`src/rtl/multicycle_control_if.sv`:
```
// Bundle of the controller's datapath-facing signals: instruction/status
// inputs in, datapath selects and enables out, plus the debug state.
interface multicycle_control_if;
    logic [5:0] opcode;
    logic       zero;
    logic       mem_ready;
    logic       IorD;
    logic       MemWrite;
    logic       IRWrite;
    logic       RegDst;
    logic       MemtoReg;
    logic       RegWrite;
    logic       ALUSrcA;
    logic [1:0] ALUSrcB;
    logic [1:0] ALUOp;
    logic [1:0] PCSrc;
    logic       PCEn;
    logic       illegal_op;
    logic [3:0] state_o;

    // Controller side
    modport master (
        input  opcode, zero, mem_ready,
        output IorD, MemWrite, IRWrite, RegDst, MemtoReg, RegWrite, ALUSrcA,
               ALUSrcB, ALUOp, PCSrc, PCEn, illegal_op, state_o
    );

    // Datapath side
    modport slave (
        output opcode, zero, mem_ready,
        input  IorD, MemWrite, IRWrite, RegDst, MemtoReg, RegWrite, ALUSrcA,
               ALUSrcB, ALUOp, PCSrc, PCEn, illegal_op, state_o
    );
endinterface

```
`src/rtl/multicycle_control.sv`:
```
// Moore control FSM for a multicycle MIPS-style datapath (lw, sw, R-type,
// beq, addi, j). Opcode is looked at only in DECODE; the lw/sw choice needed
// later in MEMADR is captured there in is_sw_reg so later opcode changes are
// ignored.
module multicycle_control #(
    parameter int MEM_HANDSHAKE = 1
) (
    input  logic                  clk,
    input  logic                  reset_n,
    multicycle_control_if.master  bus
);
    typedef enum logic [3:0] {
        FETCH    = 4'd0,
        DECODE   = 4'd1,
        MEMADR   = 4'd2,
        MEMRD    = 4'd3,
        MEMWB    = 4'd4,
        MEMWR    = 4'd5,
        EXECUTE  = 4'd6,
        ALUWB    = 4'd7,
        BRANCH   = 4'd8,
        ADDIEXEC = 4'd9,
        ADDIWB   = 4'd10,
        JUMP     = 4'd11
    } state_t;

    localparam logic [5:0] OP_R    = 6'b000000;
    localparam logic [5:0] OP_LW   = 6'b100011;
    localparam logic [5:0] OP_SW   = 6'b101011;
    localparam logic [5:0] OP_BEQ  = 6'b000100;
    localparam logic [5:0] OP_ADDI = 6'b001000;
    localparam logic [5:0] OP_J    = 6'b000010;

    state_t     state_reg, state_next;
    logic       is_sw_reg, is_sw_next;
    logic       mem_rdy;

    logic       iord, mem_write, ir_write, reg_dst, mem_to_reg, reg_write;
    logic       alu_src_a, pc_en, illegal;
    logic [1:0] alu_src_b, alu_op, pc_src;

    // With the handshake disabled every memory access completes in one cycle
    assign mem_rdy = (MEM_HANDSHAKE != 0) ? bus.mem_ready : 1'b1;

    // State and captured lw/sw flag; reset aborts any instruction in flight
    always_ff @(posedge clk or negedge reset_n) begin
        if (!reset_n) begin
            state_reg <= FETCH;
            is_sw_reg <= 1'b0;
        end else begin
            state_reg <= state_next;
            is_sw_reg <= is_sw_next;
        end
    end

    // Next-state decode and Moore outputs; everything defaults to 0
    always_comb begin
        state_next = state_reg;
        is_sw_next = is_sw_reg;
        iord       = 1'b0;
        mem_write  = 1'b0;
        ir_write   = 1'b0;
        reg_dst    = 1'b0;
        mem_to_reg = 1'b0;
        reg_write  = 1'b0;
        alu_src_a  = 1'b0;
        alu_src_b  = 2'b00;
        alu_op     = 2'b00;
        pc_src     = 2'b00;
        pc_en      = 1'b0;
        illegal    = 1'b0;

        case (state_reg)
            FETCH: begin
                alu_src_b = 2'b01;
                ir_write  = mem_rdy;
                pc_en     = mem_rdy;
                if (mem_rdy) state_next = DECODE;
            end
            DECODE: begin
                alu_src_b = 2'b11;
                // illegal_op is the one output that looks at opcode: the
                // instruction is only known in this cycle
                case (bus.opcode)
                    OP_LW:   begin state_next = MEMADR; is_sw_next = 1'b0; end
                    OP_SW:   begin state_next = MEMADR; is_sw_next = 1'b1; end
                    OP_R:    state_next = EXECUTE;
                    OP_BEQ:  state_next = BRANCH;
                    OP_ADDI: state_next = ADDIEXEC;
                    OP_J:    state_next = JUMP;
                    default: begin state_next = FETCH; illegal = 1'b1; end
                endcase
            end
            MEMADR: begin
                alu_src_a  = 1'b1;
                alu_src_b  = 2'b10;
                state_next = is_sw_reg ? MEMWR : MEMRD;
            end
            MEMRD: begin
                iord = 1'b1;
                if (mem_rdy) state_next = MEMWB;
            end
            MEMWB: begin
                mem_to_reg = 1'b1;
                reg_write  = 1'b1;
                state_next = FETCH;
            end
            MEMWR: begin
                iord      = 1'b1;
                mem_write = 1'b1;
                if (mem_rdy) state_next = FETCH;
            end
            EXECUTE: begin
                alu_src_a  = 1'b1;
                alu_op     = 2'b10;
                state_next = ALUWB;
            end
            ALUWB: begin
                reg_dst    = 1'b1;
                reg_write  = 1'b1;
                state_next = FETCH;
            end
            BRANCH: begin
                alu_src_a  = 1'b1;
                alu_op     = 2'b01;
                pc_src     = 2'b01;
                pc_en      = bus.zero;
                state_next = FETCH;
            end
            ADDIEXEC: begin
                alu_src_a  = 1'b1;
                alu_src_b  = 2'b10;
                state_next = ADDIWB;
            end
            ADDIWB: begin
                reg_write  = 1'b1;
                state_next = FETCH;
            end
            JUMP: begin
                pc_src     = 2'b10;
                pc_en      = 1'b1;
                state_next = FETCH;
            end
            default: state_next = FETCH;   // encodings 12-15: recover, outputs 0
        endcase

        // Reset is asynchronous, so the enables are also gated combinationally:
        // FETCH would otherwise follow mem_ready while reset is held
        if (!reset_n) begin
            mem_write = 1'b0;
            ir_write  = 1'b0;
            reg_write = 1'b0;
            pc_en     = 1'b0;
            illegal   = 1'b0;
        end
    end

    assign bus.IorD       = iord;
    assign bus.MemWrite   = mem_write;
    assign bus.IRWrite    = ir_write;
    assign bus.RegDst     = reg_dst;
    assign bus.MemtoReg   = mem_to_reg;
    assign bus.RegWrite   = reg_write;
    assign bus.ALUSrcA    = alu_src_a;
    assign bus.ALUSrcB    = alu_src_b;
    assign bus.ALUOp      = alu_op;
    assign bus.PCSrc      = pc_src;
    assign bus.PCEn       = pc_en;
    assign bus.illegal_op = illegal;
    assign bus.state_o    = state_reg;
endmodule

```
`src/flat_wrapper.sv`:
```
// flat-port wrapper written by rule: the top's interface ports become plain ports
module multicycle_control_flat 
#(
    parameter int MEM_HANDSHAKE = 1
)
  (clk, reset_n, bus_opcode, bus_zero, bus_mem_ready, bus_IorD, bus_MemWrite, bus_IRWrite, bus_RegDst, bus_MemtoReg, bus_RegWrite, bus_ALUSrcA, bus_ALUSrcB, bus_ALUOp, bus_PCSrc, bus_PCEn, bus_illegal_op, bus_state_o);
  multicycle_control_if bus_i ();
  input  logic clk;
  input  logic reset_n;
  input wire logic [$bits(bus_i.opcode)-1:0] bus_opcode;
  input wire logic [$bits(bus_i.zero)-1:0] bus_zero;
  input wire logic [$bits(bus_i.mem_ready)-1:0] bus_mem_ready;
  output wire logic [$bits(bus_i.IorD)-1:0] bus_IorD;
  output wire logic [$bits(bus_i.MemWrite)-1:0] bus_MemWrite;
  output wire logic [$bits(bus_i.IRWrite)-1:0] bus_IRWrite;
  output wire logic [$bits(bus_i.RegDst)-1:0] bus_RegDst;
  output wire logic [$bits(bus_i.MemtoReg)-1:0] bus_MemtoReg;
  output wire logic [$bits(bus_i.RegWrite)-1:0] bus_RegWrite;
  output wire logic [$bits(bus_i.ALUSrcA)-1:0] bus_ALUSrcA;
  output wire logic [$bits(bus_i.ALUSrcB)-1:0] bus_ALUSrcB;
  output wire logic [$bits(bus_i.ALUOp)-1:0] bus_ALUOp;
  output wire logic [$bits(bus_i.PCSrc)-1:0] bus_PCSrc;
  output wire logic [$bits(bus_i.PCEn)-1:0] bus_PCEn;
  output wire logic [$bits(bus_i.illegal_op)-1:0] bus_illegal_op;
  output wire logic [$bits(bus_i.state_o)-1:0] bus_state_o;
  assign bus_i.opcode = bus_opcode;
  assign bus_i.zero = bus_zero;
  assign bus_i.mem_ready = bus_mem_ready;
  assign bus_IorD = bus_i.IorD;
  assign bus_MemWrite = bus_i.MemWrite;
  assign bus_IRWrite = bus_i.IRWrite;
  assign bus_RegDst = bus_i.RegDst;
  assign bus_MemtoReg = bus_i.MemtoReg;
  assign bus_RegWrite = bus_i.RegWrite;
  assign bus_ALUSrcA = bus_i.ALUSrcA;
  assign bus_ALUSrcB = bus_i.ALUSrcB;
  assign bus_ALUOp = bus_i.ALUOp;
  assign bus_PCSrc = bus_i.PCSrc;
  assign bus_PCEn = bus_i.PCEn;
  assign bus_illegal_op = bus_i.illegal_op;
  assign bus_state_o = bus_i.state_o;
  multicycle_control #(.MEM_HANDSHAKE(MEM_HANDSHAKE)) u_core (.clk(clk), .reset_n(reset_n), .bus(bus_i));
endmodule
```
`config.mk`:
```
export PLATFORM = asap7
export DESIGN_NAME = multicycle_control_flat
export DESIGN_NICKNAME = d
export VERILOG_FILES = /design/src/rtl/multicycle_control_if.sv /design/src/rtl/multicycle_control.sv /design/src/flat_wrapper.sv
export SDC_FILE = /design/constraint.sdc
export NUM_CORES = 1
export LEC_CHECK = 0
export ABC_AREA = 1
export CORE_MARGIN = 0.75
export CORE_UTILIZATION = 60
export CORNER = WC
export DETAILED_ROUTE_END_ITERATION = 10
export DONT_BUFFER_PORTS = 1
export GPL_ROUTABILITY_DRIVEN = 0
export PLACE_DENSITY_LB_ADDON = 0.2
export SYNTH_ARGS = -nofsm -noshare
export SYNTH_HDL_FRONTEND = slang
export SYNTH_SLANG_ARGS = --single-unit
```
`constraint.sdc`:
```
# times in ps, capacitances in fF
create_clock -name clk -period 880 [get_ports clk]
set_input_delay 44 -clock clk [delete_from_list [all_inputs] [get_ports clk]]
set_output_delay 44 -clock clk [all_outputs]
set_load 5 [all_outputs]
```
Word-level counts from Yosys, hierarchy flattened
Index checks and enable logic that the tools add are counted.
- flip-flop bits (word level): 5
- bits of input ports: 10
- output and inout bits: 19
- word-level logic and storage cells: 57
- equal/unequal tests: 19
- multiplexer cells: 25
- reduce and logical (&&, ||, !) cells: 11
- operator list (cell ; count):
    case mux 4 bit (7 select lines) ; 1
    case mux 4 bit (5 select lines) ; 1
    == test 4 x 3 -> 1 bit, second input constant ; 4
    == test 4 bit, second input constant ; 4
    2-to-1 mux 1 bit ; 14
    == test 6 bit, second input constant ; 2
    2-to-1 mux 4 bit ; 3
    == test 4 x 2 -> 1 bit, second input constant ; 2
    case mux 2 bit (2 select lines) ; 2
    == test 6 x 2 -> 1 bit, second input constant ; 1
    == test 6 x 3 -> 1 bit, second input constant ; 1
    == test 6 x 4 -> 1 bit, second input constant ; 1
    zero test 6 bit ; 1
    inequality test 2 bit, second input constant ; 3
    case mux 2 bit (3 select lines) ; 1
    OR reduction 2 bit ; 3
    OR reduction 6 bit ; 1
    == test 4 x 1 -> 1 bit, second input constant ; 1
    zero test 4 bit ; 1
    OR reduction 4 bit ; 1
    2-to-1 mux 3 bit ; 1
    case mux 1 bit (3 select lines) ; 1
    AND reduction 3 bit ; 1
    OR reduction 3 bit ; 1
    3 further kinds ; 3

Depth between registers and ports, before layout
Gate-level depths: netlist (run 1).
- depth after elaboration: 5
- depth in mapped cells: 8
- gate-level depth less buffers: 7

Least setup slack after synthesis (run 1)
No wires, ideal clock.
- path type: reg-to-output
- from: reg u_core.state_reg[3] (netlist: u_core.bus.state_o[3])
- to: out bus_PCEn
- arrival time: 324.3 ps
- data required time: 836.0 ps
- path slack: 511.7 ps
- stages on the path, launching flop included: 7
- path buffers: 2
- cell sequence: DFFASRHQNx1 BUFx12f INVx5 AND4x1 BUFx2 AO21x1 AO21x2
- cells in the longest elaborated chain, start to end: 3
- ends and longest elaborated chain (what ; RTL line ; source):
    start: declaration ; multicycle_control.sv:34 ; state_t state_reg, state_next;
    start signal: assignment ; multicycle_control.sv:51 ; state_reg <= state_next;
    == test 4 bit / zero test 4 bit (equally long branches) ; multicycle_control.sv:73 ; case (state_reg)
    case mux 1 bit (3 select lines) * ; multicycle_control.sv:73 ;
    2-to-1 mux 1 bit * ; multicycle_control.sv:149 ; if (!reset_n) begin
    end: declaration ; flat_wrapper.sv:23 ; output wire logic [$bits(bus_i.PCEn)-1:0] bus_PCEn;
Mark *: on every way between the ends. The rest lies on a longest branch, timed or not.

Final worst setup path (run 1)
Ends and elaborated chain as after synthesis.

==> impl_metrics.yaml, run 1 <==
timing:
  tns_ps: 0
  worst_pin_slew_ps: 183
  rsz0062_at_grt: "false"
  hold_viol: 0
  clock_skew_ps: 3.97
  setup_viol: 0
  slew_headroom_pct: 42.9
  hold_slack_ps: 7.56
  fin_crit_ps: 521
  slew_violations: 0
  fin_ws_ps: 359
  post-route-period-util_pct: 59.2
  max_clock_freq_mhz: 1920
power_and_ir_drop:
  ir_worst_vdd_mv: 1.94
  total_power_uw: 59.0
  power.leakage_nw: 141
  powerDensity_nw_per_um2: 4930
setup_path:
  cp.required_ps: 836
  start_kind: "flip-flop"
  critPathSlowestCell: "DFFASRHQNx1"
  worstPathArrival_ps: 477
  path_cells: "INVx5 > AND4x1 > AO21x1 > AO21x2"
  path_class: "flip-flop to primary output"
  max_stage_delay_ps: 152
  crit_path_end_kind: "primary output"
  critical_path.max_fanout: 8
final_layout:
  syn_to_final_growth_pct: 5.93
  fin_util_pct: 68.4
  fillers: 113
  fin_area_um2: 12.0
  fin_nets: 112
  drive_gt1_share_pct: 33.7
  largest_register_ffs: 4
  diodes: 0
  fin_cells: 131
drt:
  wirelength_um: 195
  wl_m3_um: 88
  drtAntennaViolNets: 0
  drcViolationCount: 0
  drt-pass1-iter-count: 2
  drt_iter0_markers: 10
  dr_wl_m4_um: 23
  m2Wirelength_um: 66
  vias: 820
  wl_per_cell_um: 1.49
  routed_via_density: 6.26
floorplanning:
  coreArea_um2: 17.5
  pin_count: 29
  rows: 15
  dieArea_um2: 34.1
  start_util_pct: 64.6
  die_h_um: 5.84
  die_w_um: 5.84
placed_design:
  portBuffers: 0
  hpwlAfterDp_um: 159
  placed_cells: 123
  pre_cts_ws_ps: 421
  place_area_um2: 11.4
flow_run:
  maxCapViolCount: 0
synth:
  synth.distinct_cells: 32
  synth_area_leaders: "DFFASRHQNx1 (17%), NOR2x1 (11%), NAND2x1 (8.5%)"
  syn_inst: 95
  netlist_area_um2: 11.3
  yosys_warnings: 1
  synth_seq_area_share_pct: 16.8
  ys_ff_latch: 5
  synth_top_area_cell: "DFFASRHQNx1"
  syn_area_per_cell_um2: 0.119
  synth_top_area_share_pct: 16.8
clock_tree:
  cts_resized: 0
  cts-buffers-inserted: 3
  cts-root-buf: "BUFx2"
  cts_sinks: 5
  htreeDepth: 1
  cts_tree: "done"
  clk_path_buf_depth: 2
  path_clk_slew_ps: 21
  clkLatencyLatePin_ps: 54
global_routing:
  grt_pass1_vias: 788
  grt_start_max_net_pins: 11
  overflow: 0
  gr-usage-all-layers_pct: 7.77
  grt_pass1_wl_um: 330
run_status:
  status: "complete, no violations"
min_path:
  min_path_type: "primary input to async pin"
-- area by class of cell --
class                   count  area [um^2]  share of cell area (%)
clock buffers               4        0.292                    2.44
multi-input cells          71         7.60                    63.5
well taps                  30        0.875                    7.31
inverters                  12        0.802                    6.70
repair buffers              4        0.292                    2.44
flip-flops and latches      5         1.90                    15.8
tie cells                   5        0.219                    1.83
-- kinds of logic (layout without fill, tap and decap cells) --
kind of cell	Yosys count	in the layout	synth area share (%)
and+or+nand+nor	54	54	50.5
buffers and inverters	18	20	15.6
AOI/OAI and AO/OA	17	17	16.8
DFF	5	5	16.8
other	1	5	0.387
-- critical path, delay by kind of cell (launching register included) --
| kind | cells | cell delay (ps) |
|---|---|---|
| buffers and inverters | 1 | 46 |
| and+or+nand+nor | 1 | 129 |
| DFF | 1 | 152 |
| AOI/OAI and AO/OA | 2 | 95 |
-- report_power, final --
part	switching [mW]	internal (mW)	total, mW
logic	0.0269	0.0131	0.0401
registers	0.00589	0.00727	0.0132
clock network	0.00227	0.00354	0.00581
total	0.0350	0.0239	0.0590
-- cell usage after synthesis (all sizes together) --
cell type and count:
OR5 2, BUF 6, AND4 1, INV 12, NOR2 18, OAI21 3
OR3 1, OA211 1, DFFASRHQN 5, AOI21 5, AND2 6, AO21 5
OR2 1, AND3 4, AND5 1, AOI22 1, OAI22 1, TIEHI 1
NAND2 17, NAND3 3, OA21 1
-- timing repair --
action / CTS / global route
hold endpoints to repair: 7 / 0
hold buffers: 4 / 0
setup buffers: 0 / 0
endpoints found under the setup margin: 0 / 0
-- path summary, 6_finish.rpt --
kind,startpoint,end,slack (ps),depth (start not counted)
worst max-delay path,u_core.bus.state_o[3]$_DFFE_PN0P_,bus_PCEn,359,4
worst min-delay path,reset_n,u_core.is_sw_reg$_DFFE_PN0P_,8,2
worst max register to register,u_core.bus.state_o[1]$_DFFE_PN0P_,u_core.bus.state_o[2]$_DFFE_PN0P_,455,6
worst min register to register,u_core.is_sw_reg$_DFFE_PN0P_,u_core.is_sw_reg$_DFFE_PN0P_,118,2
max in group asynchronous,reset_n,u_core.bus.state_o[0]$_DFFE_PN0P_,855,2
min in group clk,bus_mem_ready,u_core.bus.state_o[0]$_DFFE_PN0P_,10,3
-- placed cells by master (no fill, tap or decap) --
cell / count
OR5x1: 2
OAI22x1: 1
NAND2x1: 11
INVx5: 1
OA21x2: 1
INVx4: 1
INVx1: 7
AOI21x1: 5
AND5x1: 1
OR2x2: 1
AND3x2: 1
AND2x2: 5
BUFx2: 8
NAND2x2: 6
OA211x2: 1
TIEHIx1: 5
INVx11: 1
AND2x4: 1
AND3x1: 3
NAND3x1: 3
NOR2x1: 14
DFFASRHQNx1: 5
OAI21x1: 3
AOI22x1: 1
NOR2x2: 4
AND4x1: 1
OR3x1: 1
AO21x1: 4
AO21x2: 1
INVx2: 2
-- routing by layer --
metal,part of all wire [%],track usage [%],vias up
M1,-,-,311
M2,34,16.1,426
M3,45,14.3,59
M4,12,4.11,24
M5,8.2,3.76,0
M6,0,0,0
M7,0,0,-
(Power assumes the default switching activity.)
==> inputs of run 2 (changes only) <==
==> constraint.sdc (replaced) <==
# times in ps, capacitances in fF
create_clock -name clk -period 500 [get_ports clk]
set_input_delay 25 -clock clk [delete_from_list [all_inputs] [get_ports clk]]
set_output_delay 25 -clock clk [all_outputs]
set_load 5 [all_outputs]
==> run 2 against run 1 <==
  * Power up 77%
  * Cell count up 3.1%
  * Worst setup slack worse by 340 ps
  * Global-route usage up 0.49 points
  * Worst hold slack better by 2.2 ps
  * Wire length up 5.1%
  * Sequential power up 76%
  * Clock-buffer cell count unchanged
  * Critical path depth up 1
  * Combinational power up 77%
  * Die area unchanged
  * Via count up 1.6%
==> impl_metrics.yaml, run 2 (synthesis gave the netlist of run 1 again) <==
run_status:
  status: "complete, no violations"
final_layout:
  fin_util_pct: 70.1
  syn_to_final_growth_pct: 8.51
  diodes: 0
  layout_commonest_cell: "NOR2x1"
  fin_area_um2: 12.3
  largest_register_ffs: 4
  drive_gt1_share_pct: 36.2
  fin_nets: 116
  fin_cells: 135
  layout_common_cells: "NOR2x1 (14), BUFx2 (12), NAND2x1 (11)"
drt:
  routed_via_density: 6.17
  wirelength_um: 205
  drtAntennaViolNets: 0
  drt_iter0_markers: 40
  vias: 833
  drt-pass1-iter-count: 2
  drcViolationCount: 0
  wl_per_cell_um: 1.52
floorplanning:
  start_util_pct: 64.6
  pin_count: 29
  die_h_um: 5.84
  die_w_um: 5.84
  dieArea_um2: 34.1
  coreArea_um2: 17.5
  rows: 15
setup_path:
  crit_path_end_kind: "primary output"
  cp.required_ps: 475
  critical_path.max_fanout: 10
  r2r_start: "u_core.bus.state_o[1]$_DFFE_PN0P_"
  reg2reg_setup_slack_ps: 75
  start_kind: "flip-flop"
  r2r-end: "u_core.bus.state_o[2]$_DFFE_PN0P_"
  crit_end: "bus_ALUSrcA"
  worstPathArrival_ps: 458
  r2r_cells: 6
  path_class: "flip-flop to primary output"
  crit_start: "u_core.bus.state_o[2]$_DFFE_PN0P_"
timing:
  slew_headroom_pct: 45.6
  rsz0062_at_grt: "false"
  worst_pin_slew_ps: 174
  slew_violations: 0
  hold_viol: 0
  setup_viol: 0
  clock_skew_ps: 4.16
  tns_ps: 0
  post-route-period-util_pct: 96.6
  max_clock_freq_mhz: 2070
  fin_crit_ps: 483
clock_tree:
  cts_tree: "done"
  cts-root-buf: "BUFx2"
  cts_sinks: 5
  cts_resized: 0
  clk_path_buf_depth: 2
  clkLatencyLatePin_ps: 54
  htreeDepth: 1
  cts-buffers-inserted: 3
  path_clk_slew_ps: 18
global_routing:
  grt_pass1_wl_um: 357
  gr-usage-all-layers_pct: 8.25
  grt_start_max_net_pins: 11
  overflow: 0
  grt_pass1_vias: 827
placed_design:
  hpwlAfterDp_um: 161
  placed_cells: 124
  portBuffers: 0
  place_area_um2: 11.5
power_and_ir_drop:
  ir_worst_vdd_mv: 2.91
  clkPwrFrac_pct: 9.9
  powerDensity_nw_per_um2: 8520
  p_sw_uw: 62.0
  seqPwrFrac_pct: 22.2
  power.leakage_nw: 147
  p_int_uw: 42.3
  swShare_pct: 59.3
  pwr-share-comb_pct: 67.9
min_path:
  min_path_type: "primary input to flip-flop"
  hold_path_depth: 3
flow_run:
  maxCapViolCount: 0
run 2: cell types whose count changed in the layout (fill, tap and decap cells not counted):
| cell | before | now |
|---|---|---|
| BUFx2 | 8 | 12 |
run 2: area by class of cell:
type,count,area (um^2)
timing repair buffer,8,0.583
clock buffer,4,0.292
fill,93,5.23
multi-input combinational,71,7.60
sequential,5,1.90
tap,30,0.875
inverter,12,0.802
tie,5,0.219
run 2: worst min path at each step:
stage | start | endpoint | slack, ps
6_report | bus_opcode[2] | u_core.bus.state_o[3]$_DFFE_PN0P_ | 10
5_1_grt | bus_opcode[2] | u_core.bus.state_o[3]$_DFFE_PN0P_ | 11
4_1_cts | reset_n | u_core.is_sw_reg$_DFFE_PN0P_ | 10
3_5_place_dp | reset_n | u_core.is_sw_reg$_DFFE_PN0P_ | -3
3_3_place_gp | reset_n | u_core.is_sw_reg$_DFFE_PN0P_ | -3
2_1_floorplan | reset_n | u_core.bus.state_o[0]$_DFFE_PN0P_ | -3
run 2: per-stage QoR:
stage	setup slack (ps)	total power, mW	hold WS (ps)
2_1_floorplan	151	0.0954	-3.25
3_3_place_gp	79.1	0.0930	-3.03
3_5_place_dp	76.9	0.0932	-3.05
4_1_cts	18.0	0.105	9.66
5_1_grt	1.96	0.109	11.4
6_report	17.2	0.104	9.76
run 2: what timing repair did:
item / CTS / global route
hold buffers: 7 / 0
setup buffers: 0 / 0
endpoints found under the hold margin: 10 / 0
setup endpoints to repair: 0 / 0
run 2: power by group through the flow:
stage | clock network [mW] | registers, mW | logic (mW)
2_1_floorplan | 0 | 0.0149 | 0.0805
3_3_place_gp | 0 | 0.0231 | 0.0699
3_5_place_dp | 0 | 0.0232 | 0.0699
4_1_cts | 0.0104 | 0.0231 | 0.0711
5_1_grt | 0.0106 | 0.0238 | 0.0745
6_report | 0.0103 | 0.0232 | 0.0709
run 2: layer usage:
metal / vias to the layer above / wire length [um] / global-route usage [%]
M7: - / 0 / 0
M6: 0 / 0 / 0
M5: 0 / 13 / 1.95
M4: 22 / 24 / 4.48
M3: 64 / 96 / 16.4
M2: 428 / 71 / 17.4
M1: 319 / - / -
run 2: critical path: stages (launching register included):
cell	delay, ps
DFFASRHQNx1	156
INVx4	52
NAND2x2	36
NOR2x2	40
AO21x1	47
OR3x1	72
==> inputs of run 3 (changes only) <==
--- a/config.mk
+++ b/config.mk
@@ -7,7 +7,7 @@
 export LEC_CHECK = 0
 export ABC_AREA = 1
 export CORE_MARGIN = 0.75
-export CORE_UTILIZATION = 60
+export CORE_UTILIZATION = 35
 export CORNER = WC
 export DETAILED_ROUTE_END_ITERATION = 10
 export DONT_BUFFER_PORTS = 1
==> run 3 against run 2 <==
  * Cell count rose by 7.4%
  * Worst hold slack got worse by 8.7 ps
  * Sequential share of layout area shrank 0.36 points
  * Combinational power is 2% higher
  * Global-route usage fell by 2.7 points
  * Register-to-register slack improved by 2 ps
  * Die area is 51% higher
  * Critical path type unchanged
  * Clock power is essentially flat
==> impl_metrics.yaml, run 3 (synthesis gave the netlist of run 1 again) <==
setup_path:
  critical_path.max_fanout: 7
  crit_buf_inv: 1
  r2r-end: "u_core.bus.state_o[2]$_DFFE_PN0P_"
  path_cells: "INVx11 > NAND2x2 > NOR2x2 > AO21x1 > OR3x1"
  crit_start: "u_core.bus.state_o[1]$_DFFE_PN0P_"
  start_kind: "flip-flop"
  max_stage_delay_ps: 158
  worstPathArrival_ps: 446
  cp.required_ps: 475
  cpLargestDelayFamily: "flip-flops"
  path_class: "flip-flop to primary output"
  critPathSlowestCell: "DFFASRHQNx1"
  r2r_start: "u_core.bus.state_o[1]$_DFFE_PN0P_"
  r2r_cells: 6
  crit_path_end_kind: "primary output"
  reg2reg_setup_slack_ps: 78
floorplanning:
  die_w_um: 7.18
  die_h_um: 7.18
  start_util_pct: 36.9
  coreArea_um2: 30.6
  pin_count: 29
  dieArea_um2: 51.6
  rows: 20
timing:
  fin_ws_ps: 29.1
  worst_pin_slew_ps: 176
  slew_violations: 0
  max_clock_freq_mhz: 2120
  fin_crit_ps: 471
  rsz0062_at_grt: "false"
  clock_skew_ps: 2.27
  post-route-period-util_pct: 94.2
  tns_ps: 0
  hold_viol: 0
  slew_headroom_pct: 45.0
  setup_viol: 0
final_layout:
  diodes: 0
  fillers: 156
  layout_commonest_cell: "NOR2x1"
  register_area_um2: 1.90
  multi_input_area_um2: 7.60
  fin_nets: 116
  largest_register_ffs: 4
  layout_common_cells: "NOR2x1 (14), BUFx2 (12), NAND2x1 (11)"
  drive_gt1_share_pct: 36.2
  syn_to_final_growth_pct: 11.1
drt:
  drcViolationCount: 0
  drt-pass1-iter-count: 2
  m2Wirelength_um: 77
  drt_iter0_markers: 20
  drtAntennaViolNets: 0
  wl_m3_um: 96
  wirelength_um: 217
  vias: 785
  routed_via_density: 5.41
  dr_wl_m4_um: 24
  wl_per_cell_um: 1.50
global_routing:
  gr-usage-all-layers_pct: 5.60
  use_m2_pct: 11.9
  overflow: 0
  grt_pass1_wl_um: 357
  grt_start_max_net_pins: 11
  m3_usage_pct: 10.3
  use_m4_pct: 3.22
  top_usage_layer: "M2"
  grt_pass1_vias: 820
clock_tree:
  path_clk_slew_ps: 19
  htreeDepth: 1
  clkLatencyLatePin_ps: 52
  cts-buffers-inserted: 3
  clk_path_buf_depth: 2
  cts_resized: 0
  cts_tree: "done"
  cts_sinks: 5
  cts_setup_buffers: 0
  cts-root-buf: "BUFx2"
placed_design:
  portBuffers: 0
  pre_cts_ws_ps: 77.7
  hpwlAfterDp_um: 180
min_path:
  min_path_type: "primary input to flip-flop"
  holdPathEnd: "u_core.is_sw_reg$_DFFE_PN0P_"
  hold_path_depth: 3
  min-delay-start: "bus_opcode[2]"
power_and_ir_drop:
  powerDensity_nw_per_um2: 8340
  power.leakage_nw: 146
  ir_worst_vdd_mv: 3.97
run_status:
  status: "complete, no violations"
flow_run:
  maxCapViolCount: 0
==> run 3: cell counts in the layout (fill, tap and decap cells not counted) <==
No cell type changed its count.
==> run 3: worst max-delay path by stage <==
| stage | endpoint | cells after the start | slack, ps |
|---|---|---|---|
| finish | bus_ALUSrcA | 5 | 29 |
| global route | bus_ALUSrcA | 5 | 15 |
| CTS | bus_ALUSrcA | 5 | 29 |
| detailed placement | u_core.bus.state_o[2]$_DFFE_PN0P_ | 6 | 78 |
| global placement | u_core.bus.state_o[2]$_DFFE_PN0P_ | 6 | 80 |
| floorplan | bus_PCEn | 6 | 151 |
==> run 3: routing by layer <==
layer	vias to the layer above	share of wire [%]
M6	0	0
M1	319	-
M3	57	44
M2	386	35
M5	0	8.8
M7	-	0
M4	23	11
==> run 3: cell type report <==
class | instances | share of cell area, %
Multi-Input combinational cell | 71 | 60.5
Sequential cell | 5 | 15.1
Tap cell | 40 | 9.29
Inverter | 12 | 6.39
Timing Repair Buffer | 8 | 4.65
Clock buffer | 4 | 2.32
Tie cell | 5 | 1.74
==> run 3: metrics by stage <==
| step | cells | instance area [um^2] | hold slack [ps] | utilization, % | total power [mW] |
|---|---|---|---|---|---|
| after global placement | 135 | 11.8 | -2.91 | 38.6 | 0.0947 |
| after detailed placement | 135 | 11.8 | -2.94 | 38.6 | 0.0944 |
| after floorplan | 99 | 11.5 | -3.25 | - | 0.0954 |
| final | 145 | 12.6 | 1.03 | 41.0 | 0.105 |
| after global routing | 145 | 12.6 | 3.49 | 41.0 | 0.110 |
| after CTS | 145 | 12.6 | 1.38 | 41.0 | 0.106 |
==> run 3: timing repair <==
action,CTS,global route
endpoints found under the setup margin,0,0
hold buffers,6,0
endpoints found under the hold margin,10,0
==> run 3: power by group <==
group	switching, mW	internal (mW)
registers	0.00930	0.0128
clock network	0.00388	0.00623
logic	0.0487	0.0236
total	0.0619	0.0426
==> run 3: tightest hold or removal path: stages <==
cell,delay (ps)
INVx1,14
AOI21x1,23
NOR2x2,13
